## src/rtl/mem_copy_engine_if.sv

```systemverilog
// Bus bundle between a memory copy engine and its host: copy request,
// byte-wide memory port and completion status.
interface mem_copy_engine_if #(
    parameter int WIDTH = 8
);
    logic             start;
    logic [WIDTH-1:0] src;
    logic [WIDTH-1:0] dst;
    logic [WIDTH-1:0] len;
    logic [WIDTH-1:0] memdata;
    logic             memread;
    logic             memwrite;
    logic [WIDTH-1:0] adr;
    logic [WIDTH-1:0] writedata;
    logic             busy;
    logic             done;
    logic [WIDTH-1:0] checksum;

    // Host side: issues requests and returns memory read data.
    modport master (
        output start, src, dst, len, memdata,
        input  memread, memwrite, adr, writedata, busy, done, checksum
    );

    modport slave (
        input  start, src, dst, len, memdata,
        output memread, memwrite, adr, writedata, busy, done, checksum
    );
endinterface

```

## src/rtl/mem_copy_engine.sv

```systemverilog
// Byte-serial memory copy engine: alternates read and write cycles, copying
// forward from src to dst while accumulating a modular checksum of the bytes.
module mem_copy_engine #(
    parameter int WIDTH = 8
) (
    input  logic            clk,
    input  logic            rst,
    mem_copy_engine_if.slave bus
);

    typedef enum logic [1:0] {
        IDLE,
        READ,
        WRITE,
        DONE
    } state_e;

    state_e           state_q, state_d;
    logic [WIDTH-1:0] src_q, src_d;
    logic [WIDTH-1:0] dst_q, dst_d;
    logic [WIDTH-1:0] len_q, len_d;
    logic [WIDTH-1:0] idx_q, idx_d;
    logic [WIDTH-1:0] byteBuf_q, byteBuf_d;
    logic [WIDTH-1:0] checksum_q, checksum_d;

    always_ff @(posedge clk or posedge rst) begin
        if (rst) begin
            state_q    <= IDLE;
            src_q      <= '0;
            dst_q      <= '0;
            len_q      <= '0;
            idx_q      <= '0;
            byteBuf_q  <= '0;
            checksum_q <= '0;
        end else begin
            state_q    <= state_d;
            src_q      <= src_d;
            dst_q      <= dst_d;
            len_q      <= len_d;
            idx_q      <= idx_d;
            byteBuf_q  <= byteBuf_d;
            checksum_q <= checksum_d;
        end
    end

    // Bus outputs depend only on registered state, so reset clears them at once.
    always_comb begin
        state_d       = state_q;
        src_d         = src_q;
        dst_d         = dst_q;
        len_d         = len_q;
        idx_d         = idx_q;
        byteBuf_d     = byteBuf_q;
        checksum_d    = checksum_q;
        bus.memread   = 1'b0;
        bus.memwrite  = 1'b0;
        bus.adr       = '0;
        bus.writedata = '0;
        bus.done      = 1'b0;
        bus.busy      = (state_q != IDLE);
        bus.checksum  = checksum_q;

        case (state_q)
            IDLE: begin
                if (bus.start) begin
                    src_d      = bus.src;
                    dst_d      = bus.dst;
                    len_d      = bus.len;
                    idx_d      = '0;
                    checksum_d = '0;
                    state_d    = (bus.len != '0) ? READ : DONE;
                end
            end
            READ: begin
                bus.memread = 1'b1;
                bus.adr     = src_q + idx_q;
                byteBuf_d   = bus.memdata;
                checksum_d  = checksum_q + bus.memdata;
                state_d     = WRITE;
            end
            WRITE: begin
                bus.memwrite  = 1'b1;
                bus.adr       = dst_q + idx_q;
                bus.writedata = byteBuf_q;
                idx_d         = idx_q + 1'b1;
                state_d       = (idx_d == len_q) ? DONE : READ;
            end
            DONE: begin
                bus.done = 1'b1;
                state_d  = IDLE;
            end
            default: state_d = IDLE;
        endcase
    end

endmodule

```

## src/flat_wrapper.sv

```systemverilog
// flat-port wrapper written by rule: the top's interface ports become plain ports
module mem_copy_engine_flat 
#(
    parameter int WIDTH = 8
)
  (clk, rst, bus_start, bus_src, bus_dst, bus_len, bus_memdata, bus_memread, bus_memwrite, bus_adr, bus_writedata, bus_busy, bus_done, bus_checksum);
  mem_copy_engine_if #(.WIDTH(WIDTH)) bus_i ();
  input  logic clk;
  input  logic rst;
  input wire logic [$bits(bus_i.start)-1:0] bus_start;
  input wire logic [$bits(bus_i.src)-1:0] bus_src;
  input wire logic [$bits(bus_i.dst)-1:0] bus_dst;
  input wire logic [$bits(bus_i.len)-1:0] bus_len;
  input wire logic [$bits(bus_i.memdata)-1:0] bus_memdata;
  output wire logic [$bits(bus_i.memread)-1:0] bus_memread;
  output wire logic [$bits(bus_i.memwrite)-1:0] bus_memwrite;
  output wire logic [$bits(bus_i.adr)-1:0] bus_adr;
  output wire logic [$bits(bus_i.writedata)-1:0] bus_writedata;
  output wire logic [$bits(bus_i.busy)-1:0] bus_busy;
  output wire logic [$bits(bus_i.done)-1:0] bus_done;
  output wire logic [$bits(bus_i.checksum)-1:0] bus_checksum;
  assign bus_i.start = bus_start;
  assign bus_i.src = bus_src;
  assign bus_i.dst = bus_dst;
  assign bus_i.len = bus_len;
  assign bus_i.memdata = bus_memdata;
  assign bus_memread = bus_i.memread;
  assign bus_memwrite = bus_i.memwrite;
  assign bus_adr = bus_i.adr;
  assign bus_writedata = bus_i.writedata;
  assign bus_busy = bus_i.busy;
  assign bus_done = bus_i.done;
  assign bus_checksum = bus_i.checksum;
  mem_copy_engine #(.WIDTH(WIDTH)) u_core (.clk(clk), .rst(rst), .bus(bus_i));
endmodule
```

## config.mk

```make
export PLATFORM = asap7
export DESIGN_NAME = mem_copy_engine_flat
export DESIGN_NICKNAME = d
export VERILOG_FILES = /design/src/rtl/mem_copy_engine_if.sv /design/src/rtl/mem_copy_engine.sv /design/src/flat_wrapper.sv
export SDC_FILE = /design/constraint.sdc
export NUM_CORES = 1
export LEC_CHECK = 0
export ABC_AREA = 1
export BUFFER_PORTS_ARGS = -buffer_cell BUFx2_ASAP7_75t_R
export CAP_MARGIN = 5
export CORE_MARGIN = 1
export CORE_UTILIZATION = 58
export CORNER = BC
export CTS_CLUSTER_DIAMETER = 40
export DETAILED_ROUTE_END_ITERATION = 16
export MAX_ROUTING_LAYER = M5
export PLACE_DENSITY = 0.84
export RECOVER_POWER = 100
export SLEW_MARGIN = 0
export SYNTH_ARGS = -nofsm -noshare
export SYNTH_HDL_FRONTEND = slang
export SYNTH_SLANG_ARGS = --single-unit
```

## constraint.sdc

```tcl
# times in ps, capacitances in fF
create_clock -name clk -period 300 [get_ports clk]
set_input_delay 60 -clock clk [delete_from_list [all_inputs] [get_ports clk]]
set_output_delay 60 -clock clk [all_outputs]
set_load 10 [all_outputs]
```

# Word level (Yosys, flattened, before mapping)
# Index checks and enable logic that the tools add are counted.
# word_totals
output_inout_bits,28
elab_cells,36
in_bits,35
regBits,50
# classes
mux,12
add_sub_neg,4
n_eq_ne,5
reduce_logical,8
# ops
cell,n
case mux 8 bit (2 select lines),3
adder 8 bit,3
2-to-1 mux 8 bit,2
"adder 8 x 1 -> 8 bit, second input constant",1
== test 8 bit,1
case mux 2 bit (4 select lines),1
nonzero test 8 bit,1
2-to-1 mux 2 bit,3
AND reduction 2 bit,3
nonzero test 2 bit,3
"== test 2 bit, second input constant",2
2-to-1 mux 1 bit,3
"== test 2 x 1 -> 1 bit, second input constant",1
logical NOT 2 bit,1
"!= test 2 bit, second input constant",1

# Longest topological paths before layout
# Gate-level depths: netlist of the first run.
# logic_depth
depth_word,4
depth_mapped,14
mapped_depth_nobuf,12

# Least setup slack after synthesis of the first run
# Ideal clock, no wire load.
# synth_path
path_type,reg2out
start,reg u_core.state_q[0]
end,out bus_adr[6]
setup_slack_ps,-16.8
arrival_ps,256.8
stages_incl_launch_ff,14
path_cell_list,DFFASRHQNx1 -> INVx2 -> NOR2x2 -> BUFx12f -> NOR2x1 -> OAI21x1 -> INVx1 -> FAx1 -> INVx1 -> NAND2x2 -> AOI21x1 -> NAND2x1 -> NAND3x1 -> AOI21x1
# synth_via
elab_chain_len,2
elab_cells_between_ends,3
# synth_lines
item,line_no,text
"start, declared",mem_copy_engine.sv:18,"state_e state_q, state_d;"
"start signal, assigned",mem_copy_engine.sv:36,state_q <= state_d;
== test 2 bit or == test 2 x 1 -> 1 bit (tied branches),mem_copy_engine.sv:63,case (state_q)
case mux 8 bit (2 select lines) *,mem_copy_engine.sv:63,
"end, declared",flat_wrapper.sv:17,output wire logic [$bits(bus_i.adr)-1:0] bus_adr;
# Mark *: on every way between the ends. The rest lies on a longest branch, timed or not.

# Final worst setup path of the first run
# layout_path
start,reg u_core.state_q[1]
end,out bus_adr[6]
# The elaborated chain is that of the path after synthesis.

==> results of run 1 <==
[cell families (layout without fill, tap and decap cells)]
logic type	Yosys count	in the layout	synth area share [%]
adder cells (fa/ha/maj)	4	4	1.418
AO/OA/AOI/OAI	105	105	21.16
other	1	50	0.08343
AND/OR/NAND/NOR	145	145	26.92
buffers and inverters	81	165	8.732
flip-flops	50	50	36.15
XOR/XNOR	18	18	5.534
[routing by layer]
layer	wire [um]	up-vias	share of wire, %	track usage (%)
M7	0	-	0	-
M6	0	0	0	-
M5	38	0	3.9	2.535
M4	93	44	9.6	1.674
M3	470	249	49	18.13
M2	363	2012	38	22.48
M1	-	1488	-	-
[worst min path at each step]
stage | start | end | slack, ps | cells past startpoint
2_1_floorplan | u_core.bus.checksum[3] | u_core.bus.checksum[3] | 41 | 1
3_3_place_gp | u_core.bus.checksum[3] | u_core.bus.checksum[3] | 42 | 1
3_5_place_dp | u_core.bus.checksum[3] | u_core.bus.checksum[3] | 44 | 1
4_1_cts | bus_dst[1] | u_core.dst_q[1] | 26 | 2
5_1_grt | bus_dst[1] | u_core.dst_q[1] | 24 | 2
6_report | bus_dst[1] | u_core.dst_q[1] | 26 | 2
[cell type report]
type	instances	area [um2]	share of cell area [%]
Timing Repair Buffer	93	8.004	12.48
Multi-Input combinational cell	272	29.16	45.46
Clock buffer	7	0.7727	1.205
Tie cell	50	2.187	3.410
Clock inverter	1	0.08748	0.1364
Tap cell	68	1.983	3.092
Sequential cell	50	18.95	29.55
Inverter	64	2.989	4.660
[cells in the final DEF, fill, tap and decap left out, types with 2 or more instances in the layout]
master and count:
BUFx6f_ASAP7_75t_R 11, AND3x1_ASAP7_75t_R 4, INVx1_ASAP7_75t_R 57, OAI21x1_ASAP7_75t_R 18, XNOR2x2_ASAP7_75t_R 8, OA21x2_ASAP7_75t_R 4, NOR3x1_ASAP7_75t_R 3, AO21x1_ASAP7_75t_R 43
NAND2x1_ASAP7_75t_R 38, NOR2x1_ASAP7_75t_R 69, BUFx4f_ASAP7_75t_R 2, BUFx2_ASAP7_75t_R 62, XOR2x2_ASAP7_75t_R 9, AO32x1_ASAP7_75t_R 9, NAND2x2_ASAP7_75t_R 8, AO22x1_ASAP7_75t_R 3
FAx1_ASAP7_75t_R 3, TIEHIx1_ASAP7_75t_R 50, DFFASRHQNx1_ASAP7_75t_R 50, BUFx3_ASAP7_75t_R 23, NAND3x1_ASAP7_75t_R 8, AOI21x1_ASAP7_75t_R 24, OAI22x1_ASAP7_75t_R 3, AND2x2_ASAP7_75t_R 3
INVx2_ASAP7_75t_R 6, NOR2x2_ASAP7_75t_R 7
[power by group]
part / internal [mW] / switching [mW] / total, mW / leakage [nW]
sequential: 0.383 / 0.109 / 0.491 / 5.60
clock: 0.0630 / 0.0817 / 0.145 / 0.663
combinational: 0.523 / 0.787 / 1.31 / 27.8
total: 0.969 / 0.978 / 1.95 / 34.0
[through the flow]
step	cells	hold WS (ps)
floorplan	453	40.99
global route	605	24.04
CTS	604	25.89
global placement	588	42.08
finish	605	25.95
detailed placement	588	43.72
[what timing repair did]
| action | 4_1_cts | 5_1_grt |
|---|---|---|
| setup buffers | 8 | 1 |
| pin swaps | 8 | 2 |
| endpoints found under the hold margin | 0 | 0 |
| resized for setup | 21 | 4 |
| endpoints found under the setup margin | 7 | 7 |
[worst reg2reg max path, stage by stage (launching register included)]
cell and delay [ps]:
DFFASRHQNx1_ASAP7_75t_R 48, BUFx3_ASAP7_75t_R 22, NOR2x2_ASAP7_75t_R 18, NAND2x2_ASAP7_75t_R 17, NOR3x1_ASAP7_75t_R 28, XOR2x2_ASAP7_75t_R 35
XNOR2x2_ASAP7_75t_R 23, NAND3x1_ASAP7_75t_R 9, AOI21x1_ASAP7_75t_R 10
[state kept, by name, indices dropped and copies added (netlist names)]
name and flops:
u_core.byteBuf_q 8, u_core.state_q 2, u_core.dst_q 8, u_core.src_q 8
u_core.len_q 8, u_core.idx_q 8, u_core.bus.checksum 8
==> impl_metrics.prom, run 1 <==
# TYPE chip_impl_metric gauge
chip_impl_info{name="status",value="finished, violations left"} 1
chip_impl_info{name="violations",value="setup timing"} 1
chip_impl_info{name="yosysTopAreaCell",value="DFFASRHQNx1_ASAP7_75t_R"} 1
chip_impl_metric{name="finish.utilization",unit="%"} 73.93
chip_impl_metric{name="wirelength",unit="um"} 964
chip_impl_metric{name="drt_iter0_markers",unit=""} 46
chip_impl_metric{name="reg2reg_path_depth",unit=""} 8
chip_impl_metric{name="setup-violations-final",unit=""} 6
chip_impl_metric{name="die_area",unit="um2"} 132.4
chip_impl_metric{name="num-nets-final",unit=""} 574
chip_impl_metric{name="fp-row-count",unit=""} 34
chip_impl_metric{name="synth.ff_latch_count",unit=""} 50
chip_impl_metric{name="postLayoutCellArea",unit="um2"} 64.14
chip_impl_metric{name="die_w",unit="um"} 11.51
chip_impl_metric{name="vias_post_dr",unit=""} 3793
chip_impl_metric{name="dp_slack",unit="ps"} 0.4251
chip_impl_info{name="crit_slowest_cell",value="DFFASRHQNx1_ASAP7_75t_R"} 1
chip_impl_metric{name="finalHoldViolCount",unit=""} 0
chip_impl_metric{name="area_fraction_of_the_dominant_cell_type_after_synthesis",unit="%"} 36.15
chip_impl_metric{name="finalWorstPathRequiredPeriod",unit="ps"} 335.4
chip_impl_metric{name="detail-route-antenna-nets",unit=""} 0
chip_impl_info{name="cp_cell_sequence",value="BUFx6f, INVx8, NAND2x2, NOR2x1, OAI21x1, INVx2, FAx1, INVx1, NAND2x2, AOI21x1, NAND2x1, NAND3x1, AOI21x1, BUFx6f"} 1
chip_impl_metric{name="setup_total_negative_slack",unit="ps"} -163.5
chip_impl_metric{name="maximum_number_of_pins_on_one_net_before_global_route_repair",unit=""} 31
chip_impl_metric{name="remaining_drc_errors",unit=""} 0
chip_impl_metric{name="global_route.usage.total",unit="%"} 11.94
chip_impl_metric{name="wl_per_cell",unit="um"} 1.593
chip_impl_info{name="timing.setup.critical_path_class",value="reg -> out"} 1
chip_impl_metric{name="syn_area_per_cell",unit="um2"} 0.1298
chip_impl_metric{name="cts_max_level",unit=""} 2
chip_impl_metric{name="fin_skew",unit="ps"} 4.272
chip_impl_info{name="min_path_type",value="in -> reg"} 1
chip_impl_metric{name="cp.required",unit="ps"} 240
chip_impl_metric{name="clockBufferDepth",unit=""} 2
chip_impl_metric{name="worstSetupPathDepth",unit=""} 14
chip_impl_metric{name="synth.lib_cells_used.distinct",unit=""} 34
chip_impl_metric{name="detail_route.first_pass.iterations",unit=""} 3
chip_impl_metric{name="cp.buffers_inverters",unit=""} 5
chip_impl_info{name="critPathCaptureType",value="output port"} 1
chip_impl_info{name="rsz0062_at_grt",value="true"} 1
chip_impl_metric{name="vdd_ir_drop_max",unit="V"} 0.01122
chip_impl_metric{name="core_box_area",unit="um2"} 86.75
chip_impl_metric{name="clk_pin_slew_worst_paths",unit="ps"} 34
chip_impl_metric{name="async_flop_share",unit="%"} 100.0
chip_impl_metric{name="fillcell_total",unit=""} 444
chip_impl_metric{name="reg2reg_setup_slack",unit="ps"} 75
chip_impl_metric{name="setup_slack",unit="ps"} -35.41
chip_impl_metric{name="initial_utilization",unit="%"} 60.44
chip_impl_metric{name="antenna_diode_count",unit=""} 0
chip_impl_metric{name="clk-insertion-delay-late",unit="ps"} 42
chip_impl_metric{name="post-route-period-util",unit="%"} 111.8
chip_impl_metric{name="pin_count",unit=""} 63
chip_impl_info{name="dominantRegCellSynth",value="DFFASRHQNx1_ASAP7_75t_R"} 1
chip_impl_info{name="start_kind",value="flip-flop"} 1
chip_impl_metric{name="cts.sinks",unit=""} 50
chip_impl_metric{name="layout-drive-gt1-share",unit="%"} 27.93
chip_impl_metric{name="grt_pass1_wl",unit="um"} 1632
chip_impl_metric{name="final-max-slew-violation-count",unit=""} 0
chip_impl_info{name="crit-reg2reg-capture",value="u_core.state_q[1]"} 1
chip_impl_metric{name="cap_violations",unit=""} 0
chip_impl_info{name="crit-reg2reg-launch",value="u_core.idx_q[0]"} 1
chip_impl_metric{name="synth_cells",unit=""} 404
chip_impl_metric{name="powerDensity",unit="nW/um2"} 30350
chip_impl_info{name="cts_root_buf",value="BUFx2_ASAP7_75t_R"} 1
chip_impl_metric{name="gp_routability_congestion",unit=""} 0.6142
chip_impl_info{name="worst_setup_path_startpoint",value="u_core.state_q[1]"} 1
chip_impl_metric{name="area_growth",unit="%"} 22.33
chip_impl_metric{name="globalRouteOverflowTotal",unit=""} 0
chip_impl_metric{name="io_buffers",unit=""} 62
chip_impl_metric{name="worst-endpoint-arrival",unit="ps"} 275
chip_impl_metric{name="max-slew-margin-rel",unit="%"} 56.82
chip_impl_info{name="cell_class_contributing_the_biggest_share_of_worst_path_delay",value="buffers and inverters"} 1
chip_impl_metric{name="critPathMaxFanout",unit=""} 4
chip_impl_metric{name="critical_path_s_largest_stage_delay",unit="ps"} 50
chip_impl_metric{name="worst_pin_slew",unit="ps"} 138.2
chip_impl_metric{name="numCtsBuffers",unit=""} 5
chip_impl_metric{name="dpl_cell_area",unit="um2"} 61.82
chip_impl_metric{name="leakagePower",unit="nW"} 34.04
chip_impl_metric{name="ys_seq_area_share",unit="%"} 36.15
chip_impl_metric{name="fmax",unit="GHz"} 2.981
chip_impl_info{name="tritoncts_clock_tree",value="done"} 1
chip_impl_info{name="synthTopCellsByArea",value="DFFASRHQNx1_ASAP7_75t_R, NOR2x1_ASAP7_75t_R, AO21x1_ASAP7_75t_R, NAND2x1_ASAP7_75t_R, AOI21x1_ASAP7_75t_R"} 1
chip_impl_info{name="post-synth-top-count-cell",value="NOR2x1_ASAP7_75t_R"} 1
chip_impl_metric{name="fp.dieH",unit="um"} 11.51
chip_impl_metric{name="first_global_vias",unit=""} 3615
chip_impl_metric{name="routed_via_density",unit=""} 6.269
chip_impl_info{name="setup.worst_path.end",value="bus_adr[6]"} 1
chip_impl_metric{name="postCtsHoldBufs",unit=""} 0
chip_impl_metric{name="dp.final_hpwl",unit="um"} 807.8
chip_impl_info{name="yosys-top-cells-count",value="NOR2x1_ASAP7_75t_R, INVx1_ASAP7_75t_R, DFFASRHQNx1_ASAP7_75t_R"} 1
chip_impl_metric{name="post_synth_instance_area",unit="um2"} 52.43
chip_impl_metric{name="ys.warnings.count",unit=""} 1
chip_impl_metric{name="totalPowerFinal",unit="mW"} 1.947
Note: power is estimated with default switching activity, not from simulation.
==> run 2, diff against run 1 <==
ABC_AREA = default   (was 1)
PLACE_DENSITY = 0.85   (was 0.84)
==> run 2 against run 1 <==
The run still ends with setup timing unresolved. Combinational power up 24%. Sequential share of layout area about the same. Clock skew up 0.22 ps. Clock power up 4%. Routed wire length up 10%. Synthesized area down 5.9%. Critical path type unchanged. Critical endpoint unchanged.
==> impl_metrics.prom, run 2 <==
# TYPE chip_impl_metric gauge
chip_impl_metric{name="multiInputGateArea",unit="um2"} 28.49
chip_impl_metric{name="num-nets-final",unit=""} 538
chip_impl_metric{name="post_synth_instance_area",unit="um2"} 49.34
chip_impl_metric{name="yosys.area_share.simple",unit="%"} 24.53
chip_impl_metric{name="remaining_drc_errors",unit=""} 0
chip_impl_metric{name="globalRouteOverflowTotal",unit=""} 0
chip_impl_info{name="critPathCaptureType",value="output port"} 1
chip_impl_metric{name="async_flop_share",unit="%"} 100.0
chip_impl_metric{name="postCtsHoldBufs",unit=""} 0
chip_impl_info{name="cell_class_contributing_the_biggest_share_of_worst_path_delay",value="compound AO/OA/AOI/OAI gates"} 1
chip_impl_metric{name="powerDensity",unit="nW/um2"} 35480
chip_impl_metric{name="synth_cells",unit=""} 351
chip_impl_metric{name="gp_routability_congestion",unit=""} 0.6175
chip_impl_metric{name="fp-row-count",unit=""} 33
chip_impl_metric{name="sw_frac_of_total",unit="%"} 45.38
chip_impl_metric{name="detail-route-antenna-nets",unit=""} 0
chip_impl_info{name="violations",value="setup timing"} 1
chip_impl_metric{name="worst_pin_slew",unit="ps"} 177.9
chip_impl_metric{name="numCtsBuffers",unit=""} 5
chip_impl_metric{name="reg2reg_path_depth",unit=""} 11
chip_impl_metric{name="p_seq_share",unit="%"} 21.9
chip_impl_metric{name="first_global_vias",unit=""} 3515
chip_impl_metric{name="grt_pass1_wl",unit="um"} 1708
chip_impl_metric{name="die_area",unit="um2"} 126.0
chip_impl_metric{name="finalWorstPathRequiredPeriod",unit="ps"} 357.0
chip_impl_metric{name="final-max-slew-violation-count",unit=""} 0
chip_impl_metric{name="power_spent_charging_and_discharging_nets",unit="mW"} 1.034
chip_impl_metric{name="m2_usage",unit="%"} 24.25
chip_impl_metric{name="core_box_area",unit="um2"} 81.79
chip_impl_info{name="status",value="finished, violations left"} 1
chip_impl_metric{name="pin_count",unit=""} 63
chip_impl_info{name="cts_root_buf",value="BUFx2_ASAP7_75t_R"} 1
chip_impl_metric{name="fillcell_total",unit=""} 395
chip_impl_metric{name="m4_wirelength",unit="um"} 120
chip_impl_metric{name="wl_per_cell",unit="um"} 1.877
chip_impl_metric{name="routed_via_density",unit=""} 6.808
chip_impl_metric{name="cts_max_level",unit=""} 2
chip_impl_metric{name="setup_slack",unit="ps"} -57.03
chip_impl_metric{name="min_delay_path_depth",unit=""} 2
chip_impl_metric{name="detail_route.first_pass.iterations",unit=""} 4
chip_impl_metric{name="internal_power",unit="mW"} 1.244
chip_impl_metric{name="area_fraction_of_the_dominant_cell_type_after_synthesis",unit="%"} 38.42
chip_impl_metric{name="worstSetupPathDepth",unit=""} 10
chip_impl_metric{name="synth.ff_latch_count",unit=""} 50
chip_impl_metric{name="clock_power_share",unit="%"} 6.6
chip_impl_metric{name="critPathMaxFanout",unit=""} 3
chip_impl_metric{name="maximum_number_of_pins_on_one_net_before_global_route_repair",unit=""} 51
chip_impl_metric{name="cts.sinks",unit=""} 50
chip_impl_metric{name="clk_pin_slew_worst_paths",unit="ps"} 33
chip_impl_info{name="yosysTopAreaCell",value="DFFASRHQNx1_ASAP7_75t_R"} 1
chip_impl_info{name="dominantRegCellSynth",value="DFFASRHQNx1_ASAP7_75t_R"} 1
chip_impl_info{name="yosys-top-cells-count",value="OA21x2_ASAP7_75t_R, DFFASRHQNx1_ASAP7_75t_R, NAND2x1_ASAP7_75t_R"} 1
chip_impl_info{name="commonest_cells_after_routing_fill_and_taps_aside",value="OA21x2_ASAP7_75t_R, BUFx2_ASAP7_75t_R, DFFASRHQNx1_ASAP7_75t_R, TIEHIx1_ASAP7_75t_R, NAND2x1_ASAP7_75t_R"} 1
chip_impl_info{name="cp_cell_sequence",value="BUFx3, AND3x4, NOR3x2, FAx1, OA31x2, OA33x2, OA22x2, XNOR2x2, AND2x4, BUFx12f"} 1
chip_impl_metric{name="max-slew-margin-rel",unit="%"} 44.41
chip_impl_metric{name="cp.required",unit="ps"} 240
chip_impl_metric{name="wirelength_m2",unit="um"} 386
chip_impl_metric{name="die_w",unit="um"} 11.22
chip_impl_info{name="synthTopCellsByArea",value="DFFASRHQNx1_ASAP7_75t_R, OA21x2_ASAP7_75t_R, NAND2x1_ASAP7_75t_R, XNOR2x2_ASAP7_75t_R, AND3x1_ASAP7_75t_R"} 1
chip_impl_metric{name="ys_seq_area_share",unit="%"} 38.42
chip_impl_metric{name="synth_fa_ha_area_share",unit="%"} 2.039
chip_impl_metric{name="leakagePower",unit="nW"} 37.21
chip_impl_metric{name="global_route.usage.total",unit="%"} 13.62
chip_impl_info{name="start_kind",value="flip-flop"} 1
chip_impl_info{name="min_path_type",value="in -> reg"} 1
chip_impl_info{name="largest_family_of_logic_cells_by_synthesized_area",value="simple AND/OR/NAND/NOR gates"} 1
chip_impl_metric{name="cp.buffers_inverters",unit=""} 2
chip_impl_metric{name="finalHoldViolCount",unit=""} 0
chip_impl_metric{name="worst-endpoint-arrival",unit="ps"} 297
chip_impl_metric{name="setup_total_negative_slack",unit="ps"} -255.4
chip_impl_metric{name="postLayoutCellArea",unit="um2"} 64.21
chip_impl_info{name="tritoncts_clock_tree",value="done"} 1
chip_impl_metric{name="area_share_of_xor_xnor_cells_in_the_synthesized_design",unit="%"} 7.210
chip_impl_metric{name="drt_iter0_markers",unit=""} 95
chip_impl_metric{name="groute.layer.m4.usage",unit="%"} 3.099
chip_impl_metric{name="compound_gate_portion_of_the_synthesized_area",unit="%"} 22.34
chip_impl_metric{name="dpl_cell_area",unit="um2"} 59.88
chip_impl_metric{name="fmax",unit="GHz"} 2.801
chip_impl_metric{name="io_buffers",unit=""} 62
chip_impl_metric{name="clockBufferDepth",unit=""} 2
chip_impl_metric{name="vias_post_dr",unit=""} 3860
chip_impl_metric{name="ys.warnings.count",unit=""} 1
chip_impl_info{name="post-synth-top-count-cell",value="OA21x2_ASAP7_75t_R"} 1
chip_impl_metric{name="dp.final_hpwl",unit="um"} 779.2
chip_impl_metric{name="dp_slack",unit="ps"} -19.39
chip_impl_info{name="timing.setup.critical_path_class",value="reg -> out"} 1
chip_impl_metric{name="cap_violations",unit=""} 0
chip_impl_metric{name="area_growth",unit="%"} 30.14
chip_impl_metric{name="fp.dieH",unit="um"} 11.22
chip_impl_metric{name="clk-insertion-delay-late",unit="ps"} 43
chip_impl_metric{name="initial_utilization",unit="%"} 60.32
chip_impl_metric{name="post-route-period-util",unit="%"} 119.0
chip_impl_info{name="grt_most_used_layer",value="M2"} 1
chip_impl_metric{name="wirelength",unit="um"} 1064
chip_impl_metric{name="antenna_diode_count",unit=""} 0
chip_impl_metric{name="grt_use_m3",unit="%"} 21.75
chip_impl_info{name="crit_slowest_cell",value="DFFASRHQNx1_ASAP7_75t_R"} 1
chip_impl_metric{name="layout-drive-gt1-share",unit="%"} 45.91
chip_impl_metric{name="setup-violations-final",unit=""} 7
chip_impl_metric{name="sequential_cell_area",unit="um2"} 18.95
chip_impl_info{name="rsz0062_at_grt",value="true"} 1
chip_impl_metric{name="syn_area_per_cell",unit="um2"} 0.1406
chip_impl_metric{name="synth.lib_cells_used.distinct",unit=""} 39
chip_impl_metric{name="hold_ws",unit="ps"} 28.00
chip_impl_metric{name="critical_path_s_largest_stage_delay",unit="ps"} 57
chip_impl_metric{name="fin_skew",unit="ps"} 4.487
chip_impl_metric{name="combinationalPowerShare",unit="%"} 71.4
chip_impl_metric{name="vdd_ir_drop_max",unit="V"} 0.01268
chip_impl_metric{name="route.m3.wl",unit="um"} 535
chip_impl_info{name="final_common_cell",value="OA21x2_ASAP7_75t_R"} 1
[run 2: changes by cell type after synthesis, moves of 10 or more]
| cell | previous run | this run |
|---|---|---|
| AO21x1_ASAP7_75t_R | 43 | 13 |
| AND3x1_ASAP7_75t_R | 5 | 18 |
| NOR2x1_ASAP7_75t_R | 71 | 17 |
| INVx1_ASAP7_75t_R | 58 | 25 |
| OA21x2_ASAP7_75t_R | 4 | 52 |
| AOI21x1_ASAP7_75t_R | 24 | 3 |
| OAI21x1_ASAP7_75t_R | 18 | 8 |
| OR3x1_ASAP7_75t_R | 1 | 12 |
[run 2: routing by layer]
metal / vias up / share of wire (%)
M4: 34 / 11
M1: 1446 / -
M3: 278 / 50
M2: 2102 / 36
M5: 0 / 2.1
M6: 0 / 0
M7: - / 0
[run 2: cells by family (layout without fill, tap and decap cells)]
| kind of cell | count (synthesis) | in the layout |
|---|---|---|
| AO/OA/AOI/OAI | 99 | 99 |
| XOR/XNOR | 22 | 22 |
| adder cells (fa/ha/maj) | 6 | 6 |
| buffers and inverters | 44 | 145 |
| flip-flops | 50 | 50 |
| other | 1 | 50 |
| AND/OR/NAND/NOR | 129 | 129 |
[run 2: stage by stage]
stage	power, mW	utilization, %	instances
after global placement	1.907	73.21	544
after CTS	2.212	77.18	563
after global routing	2.341	78.50	567
after floorplan	1.678	-	400
final	2.278	78.50	567
after detailed placement	1.926	73.21	544
[run 2: final cells by class]
type | count | share of cell area [%]
Multi-Input combinational cell | 256 | 44.37
Sequential cell | 50 | 29.52
Timing Repair Buffer | 110 | 16.21
Tie cell | 50 | 3.406
Tap cell | 66 | 2.997
Inverter | 27 | 2.089
Clock buffer | 7 | 1.294
Clock inverter | 1 | 0.1135
[run 2: timing repair]
| action | CTS | global route |
|---|---|---|
| pin swaps | 11 | 10 |
| endpoints found under the setup margin | 10 | 18 |
| gates resized for setup | 43 | 33 |
| hold endpoints to repair | 0 | 0 |
| cloned | 1 | 1 |
| setup buffers | 10 | 7 |
[run 2: power by group through the flow]
stage | clock (mW) | sequential (mW) | combinational [mW]
after floorplan | 0 | 0.491 | 1.19
after global placement | 0 | 0.508 | 1.40
after detailed placement | 0 | 0.510 | 1.42
after CTS | 0.151 | 0.497 | 1.56
after global routing | 0.159 | 0.505 | 1.68
final | 0.151 | 0.500 | 1.63
[run 2: path summary, 6_finish.rpt]
kind	start	end	slack (ps)
hold / removal	bus_dst[6]	u_core.dst_q[6]	28
hold reg to reg	u_core.bus.checksum[3]	u_core.bus.checksum[3]	39
setup reg to reg	u_core.bus.checksum[1]	u_core.bus.checksum[6]	34
max in group asynchronous	rst	u_core.len_q[5]	202
setup / recovery	u_core.state_q[0]	bus_adr[6]	-57
min in group asynchronous	rst	u_core.bus.checksum[2]	56
[run 2: worst register-to-register path, stage delays in order (launching register included)]
cell	delay (ps)
DFFASRHQNx1_ASAP7_75t_R	56
INVx1_ASAP7_75t_R	14
AO22x1_ASAP7_75t_R	25
AO22x1_ASAP7_75t_R	21
AND2x2_ASAP7_75t_R	16
FAx1_ASAP7_75t_R	24
MAJx2_ASAP7_75t_R	23
MAJx2_ASAP7_75t_R	18
XNOR2x2_ASAP7_75t_R	22
AO21x1_ASAP7_75t_R	17
NAND2x1_ASAP7_75t_R	8
NAND2x1_ASAP7_75t_R	10
==> run 3, diff against run 2 <==
GPL_TIMING_DRIVEN = 0   (was default)
SKIP_LAST_GASP = 1   (was default)
SLEW_MARGIN = 30   (was 0)
==> run 3 against run 2 <==
First-iteration DRC count decreased by 16%. Hold slack worse by 2.0 ps. Flip-flop and latch count is the same. Fmax down 1.7%. Register-to-register slack worse by 2 ps. Largest cell class unchanged. Sequential power down 1%. The flow finishes with violations (capacitance limit, setup timing). Critical path depth up 1. Power decreased by 6.0%. Die area unchanged.
==> impl_metrics.prom, run 3 (synthesized netlist as in run 2, its figures left out) <==
# TYPE chip_impl_metric gauge
chip_impl_metric{name="io_buffers",unit=""} 62
chip_impl_metric{name="final-max-slew-violation-count",unit=""} 0
chip_impl_info{name="tritoncts_clock_tree",value="done"} 1
chip_impl_metric{name="die_area",unit="um2"} 126.0
chip_impl_metric{name="fin_skew",unit="ps"} 5.768
chip_impl_metric{name="detail-route-antenna-nets",unit=""} 0
chip_impl_metric{name="totalPowerFinal",unit="mW"} 2.142
chip_impl_metric{name="placed_cells",unit=""} 528
chip_impl_metric{name="gp_routability_congestion",unit=""} 0.6265
chip_impl_metric{name="final_cell_count_no_fill",unit=""} 557
chip_impl_metric{name="globalRouteOverflowTotal",unit=""} 0
chip_impl_metric{name="min_delay_path_depth",unit=""} 2
chip_impl_metric{name="cts.sinks",unit=""} 50
chip_impl_metric{name="clockBufferDepth",unit=""} 2
chip_impl_metric{name="maximum_number_of_pins_on_one_net_before_global_route_repair",unit=""} 51
chip_impl_metric{name="area_growth",unit="%"} 25.21
chip_impl_metric{name="vias_post_dr",unit=""} 3737
chip_impl_metric{name="post-route-period-util",unit="%"} 121.1
chip_impl_metric{name="fmax",unit="GHz"} 2.753
chip_impl_metric{name="numCtsBuffers",unit=""} 5
chip_impl_metric{name="reg2reg_path_depth",unit=""} 10
chip_impl_metric{name="fp.dieH",unit="um"} 11.22
chip_impl_metric{name="detail_route.first_pass.iterations",unit=""} 4
chip_impl_info{name="final_common_cell",value="BUFx2_ASAP7_75t_R"} 1
chip_impl_metric{name="finalWorstPathRequiredPeriod",unit="ps"} 363.2
chip_impl_metric{name="clk-insertion-delay-late",unit="ps"} 44
chip_impl_metric{name="global_route.usage.total",unit="%"} 12.82
chip_impl_metric{name="initial_utilization",unit="%"} 60.32
chip_impl_metric{name="fp-row-count",unit=""} 33
chip_impl_info{name="rsz0062_at_grt",value="true"} 1
chip_impl_info{name="status",value="finished, violations left"} 1
chip_impl_metric{name="postLayoutCellArea",unit="um2"} 61.78
chip_impl_metric{name="core_box_area",unit="um2"} 81.79
chip_impl_metric{name="routed_via_density",unit=""} 6.709
chip_impl_metric{name="antenna_diode_count",unit=""} 0
chip_impl_metric{name="powerDensity",unit="nW/um2"} 34680
chip_impl_info{name="commonest_cells_after_routing_fill_and_taps_aside",value="BUFx2_ASAP7_75t_R, OA21x2_ASAP7_75t_R, DFFASRHQNx1_ASAP7_75t_R, TIEHIx1_ASAP7_75t_R, NAND2x1_ASAP7_75t_R"} 1
chip_impl_metric{name="cp.required",unit="ps"} 240
chip_impl_metric{name="finalHoldViolCount",unit=""} 0
chip_impl_metric{name="first_global_vias",unit=""} 3473
chip_impl_metric{name="dp.final_hpwl",unit="um"} 760
chip_impl_metric{name="leakagePower",unit="nW"} 33.94
chip_impl_metric{name="cap_violations",unit=""} 1
chip_impl_metric{name="dpl_cell_area",unit="um2"} 58.45
chip_impl_metric{name="clk_pin_slew_worst_paths",unit="ps"} 37
chip_impl_info{name="critPathCaptureType",value="output port"} 1
chip_impl_info{name="cts_root_buf",value="BUFx2_ASAP7_75t_R"} 1
chip_impl_metric{name="wirelength",unit="um"} 989
chip_impl_metric{name="cts_max_level",unit=""} 2
chip_impl_info{name="timing.setup.critical_path_class",value="reg -> out"} 1
chip_impl_metric{name="vdd_ir_drop_max",unit="V"} 0.01043
chip_impl_metric{name="worst-endpoint-arrival",unit="ps"} 303
chip_impl_metric{name="setup_slack",unit="ps"} -63.18
chip_impl_metric{name="drt_iter0_markers",unit=""} 80
chip_impl_metric{name="critPathMaxFanout",unit=""} 3
chip_impl_metric{name="num-nets-final",unit=""} 528
chip_impl_metric{name="grt_pass1_wl",unit="um"} 1607
chip_impl_metric{name="layout-drive-gt1-share",unit="%"} 44.40
chip_impl_info{name="start_kind",value="flip-flop"} 1
chip_impl_metric{name="worst_pin_slew",unit="ps"} 308.1
chip_impl_metric{name="remaining_drc_errors",unit=""} 0
chip_impl_metric{name="wl_per_cell",unit="um"} 1.776
chip_impl_metric{name="die_w",unit="um"} 11.22
chip_impl_metric{name="setup-violations-final",unit=""} 8
chip_impl_metric{name="max-slew-margin-rel",unit="%"} 3.711
chip_impl_info{name="min_path_type",value="in -> reg"} 1
chip_impl_info{name="violations",value="capacitance limit, setup timing"} 1
chip_impl_metric{name="pin_count",unit=""} 63
==> run 3: critical path: stages, from the launching register on <==
cell	delay, ps
DFFASRHQNx1_ASAP7_75t_R	59
BUFx3_ASAP7_75t_R	21
AND3x4_ASAP7_75t_R	21
NOR2x2_ASAP7_75t_R	9
FAx1_ASAP7_75t_R	21
BUFx3_ASAP7_75t_R	19
OA21x2_ASAP7_75t_R	15
OA33x2_ASAP7_75t_R	19
OA22x2_ASAP7_75t_R	17
XNOR2x2_ASAP7_75t_R	25
AND2x4_ASAP7_75t_R	14
BUFx12f_ASAP7_75t_R	14
==> run 3: layout make-up <==
cell class                      instances  area (um2)
Buffer                                 17       1.341
Clock buffer                            6      0.5978
Clock inverter                          2      0.1895
Fill cell                             451       20.02
Inverter                               27       1.239
Multi-Input combinational cell        256       28.43
Sequential cell                        50       18.95
Tap cell                               66       1.925
Tie cell                               50       2.187
Timing Repair Buffer                   83       6.911
==> run 3: final timing paths <==
| kind | to | slack (ps) | startpoint |
|---|---|---|---|
| max | bus_adr[6] | -63 | u_core.state_q[0] |
| min | u_core.dst_q[3] | 26 | bus_dst[3] |
| max reg2reg | u_core.bus.checksum[6] | 32 | u_core.bus.checksum[1] |
| min reg2reg | u_core.bus.checksum[0] | 40 | u_core.bus.checksum[0] |
| max in group asynchronous | u_core.dst_q[7] | 164 | rst |
| min in group asynchronous | u_core.bus.checksum[1] | 92 | rst |
==> run 3: report_power, final <==
group	total, mW	switching (mW)	internal, mW
clock network	0.139	0.0874	0.0513
registers	0.495	0.0985	0.397
logic	1.51	0.820	0.688
total	2.14	1.01	1.14
==> run 3: repair_timing <==
action	4_1_cts	5_1_grt
hold buffers	0	0
resized for setup	15	11
endpoints found under the setup margin	16	16
pin swaps	4	15
setup buffers	8	13
==> run 3: metrics by stage <==
| step | util [%] | TNS [ps] | setup WS [ps] | hold slack, ps |
|---|---|---|---|---|
| after floorplan | - | -6.198 | -4.467 | 37.58 |
| final | 75.53 | -309.3 | -63.18 | 25.97 |
| after detailed placement | 71.46 | -64.95 | -34.37 | 39.35 |
| after global placement | 71.44 | -61.98 | -32.01 | 38.58 |
| after global routing | 75.53 | -399.5 | -68.14 | 24.38 |
| after CTS | 73.87 | -285.9 | -62.86 | 26.90 |
==> run 3: per-layer routing <==
layer / GRT usage, % / part of all wire [%] / routed length [um] / up-vias
M1: - / - / - / 1427
M2: 22.60 / 35 / 347 / 1997
M3: 20.18 / 49 / 485 / 276
M4: 3.002 / 13 / 126 / 37
M5: 2.279 / 3.0 / 30 / 0
M6: - / 0 / 0 / 0
M7: - / 0 / 0 / -
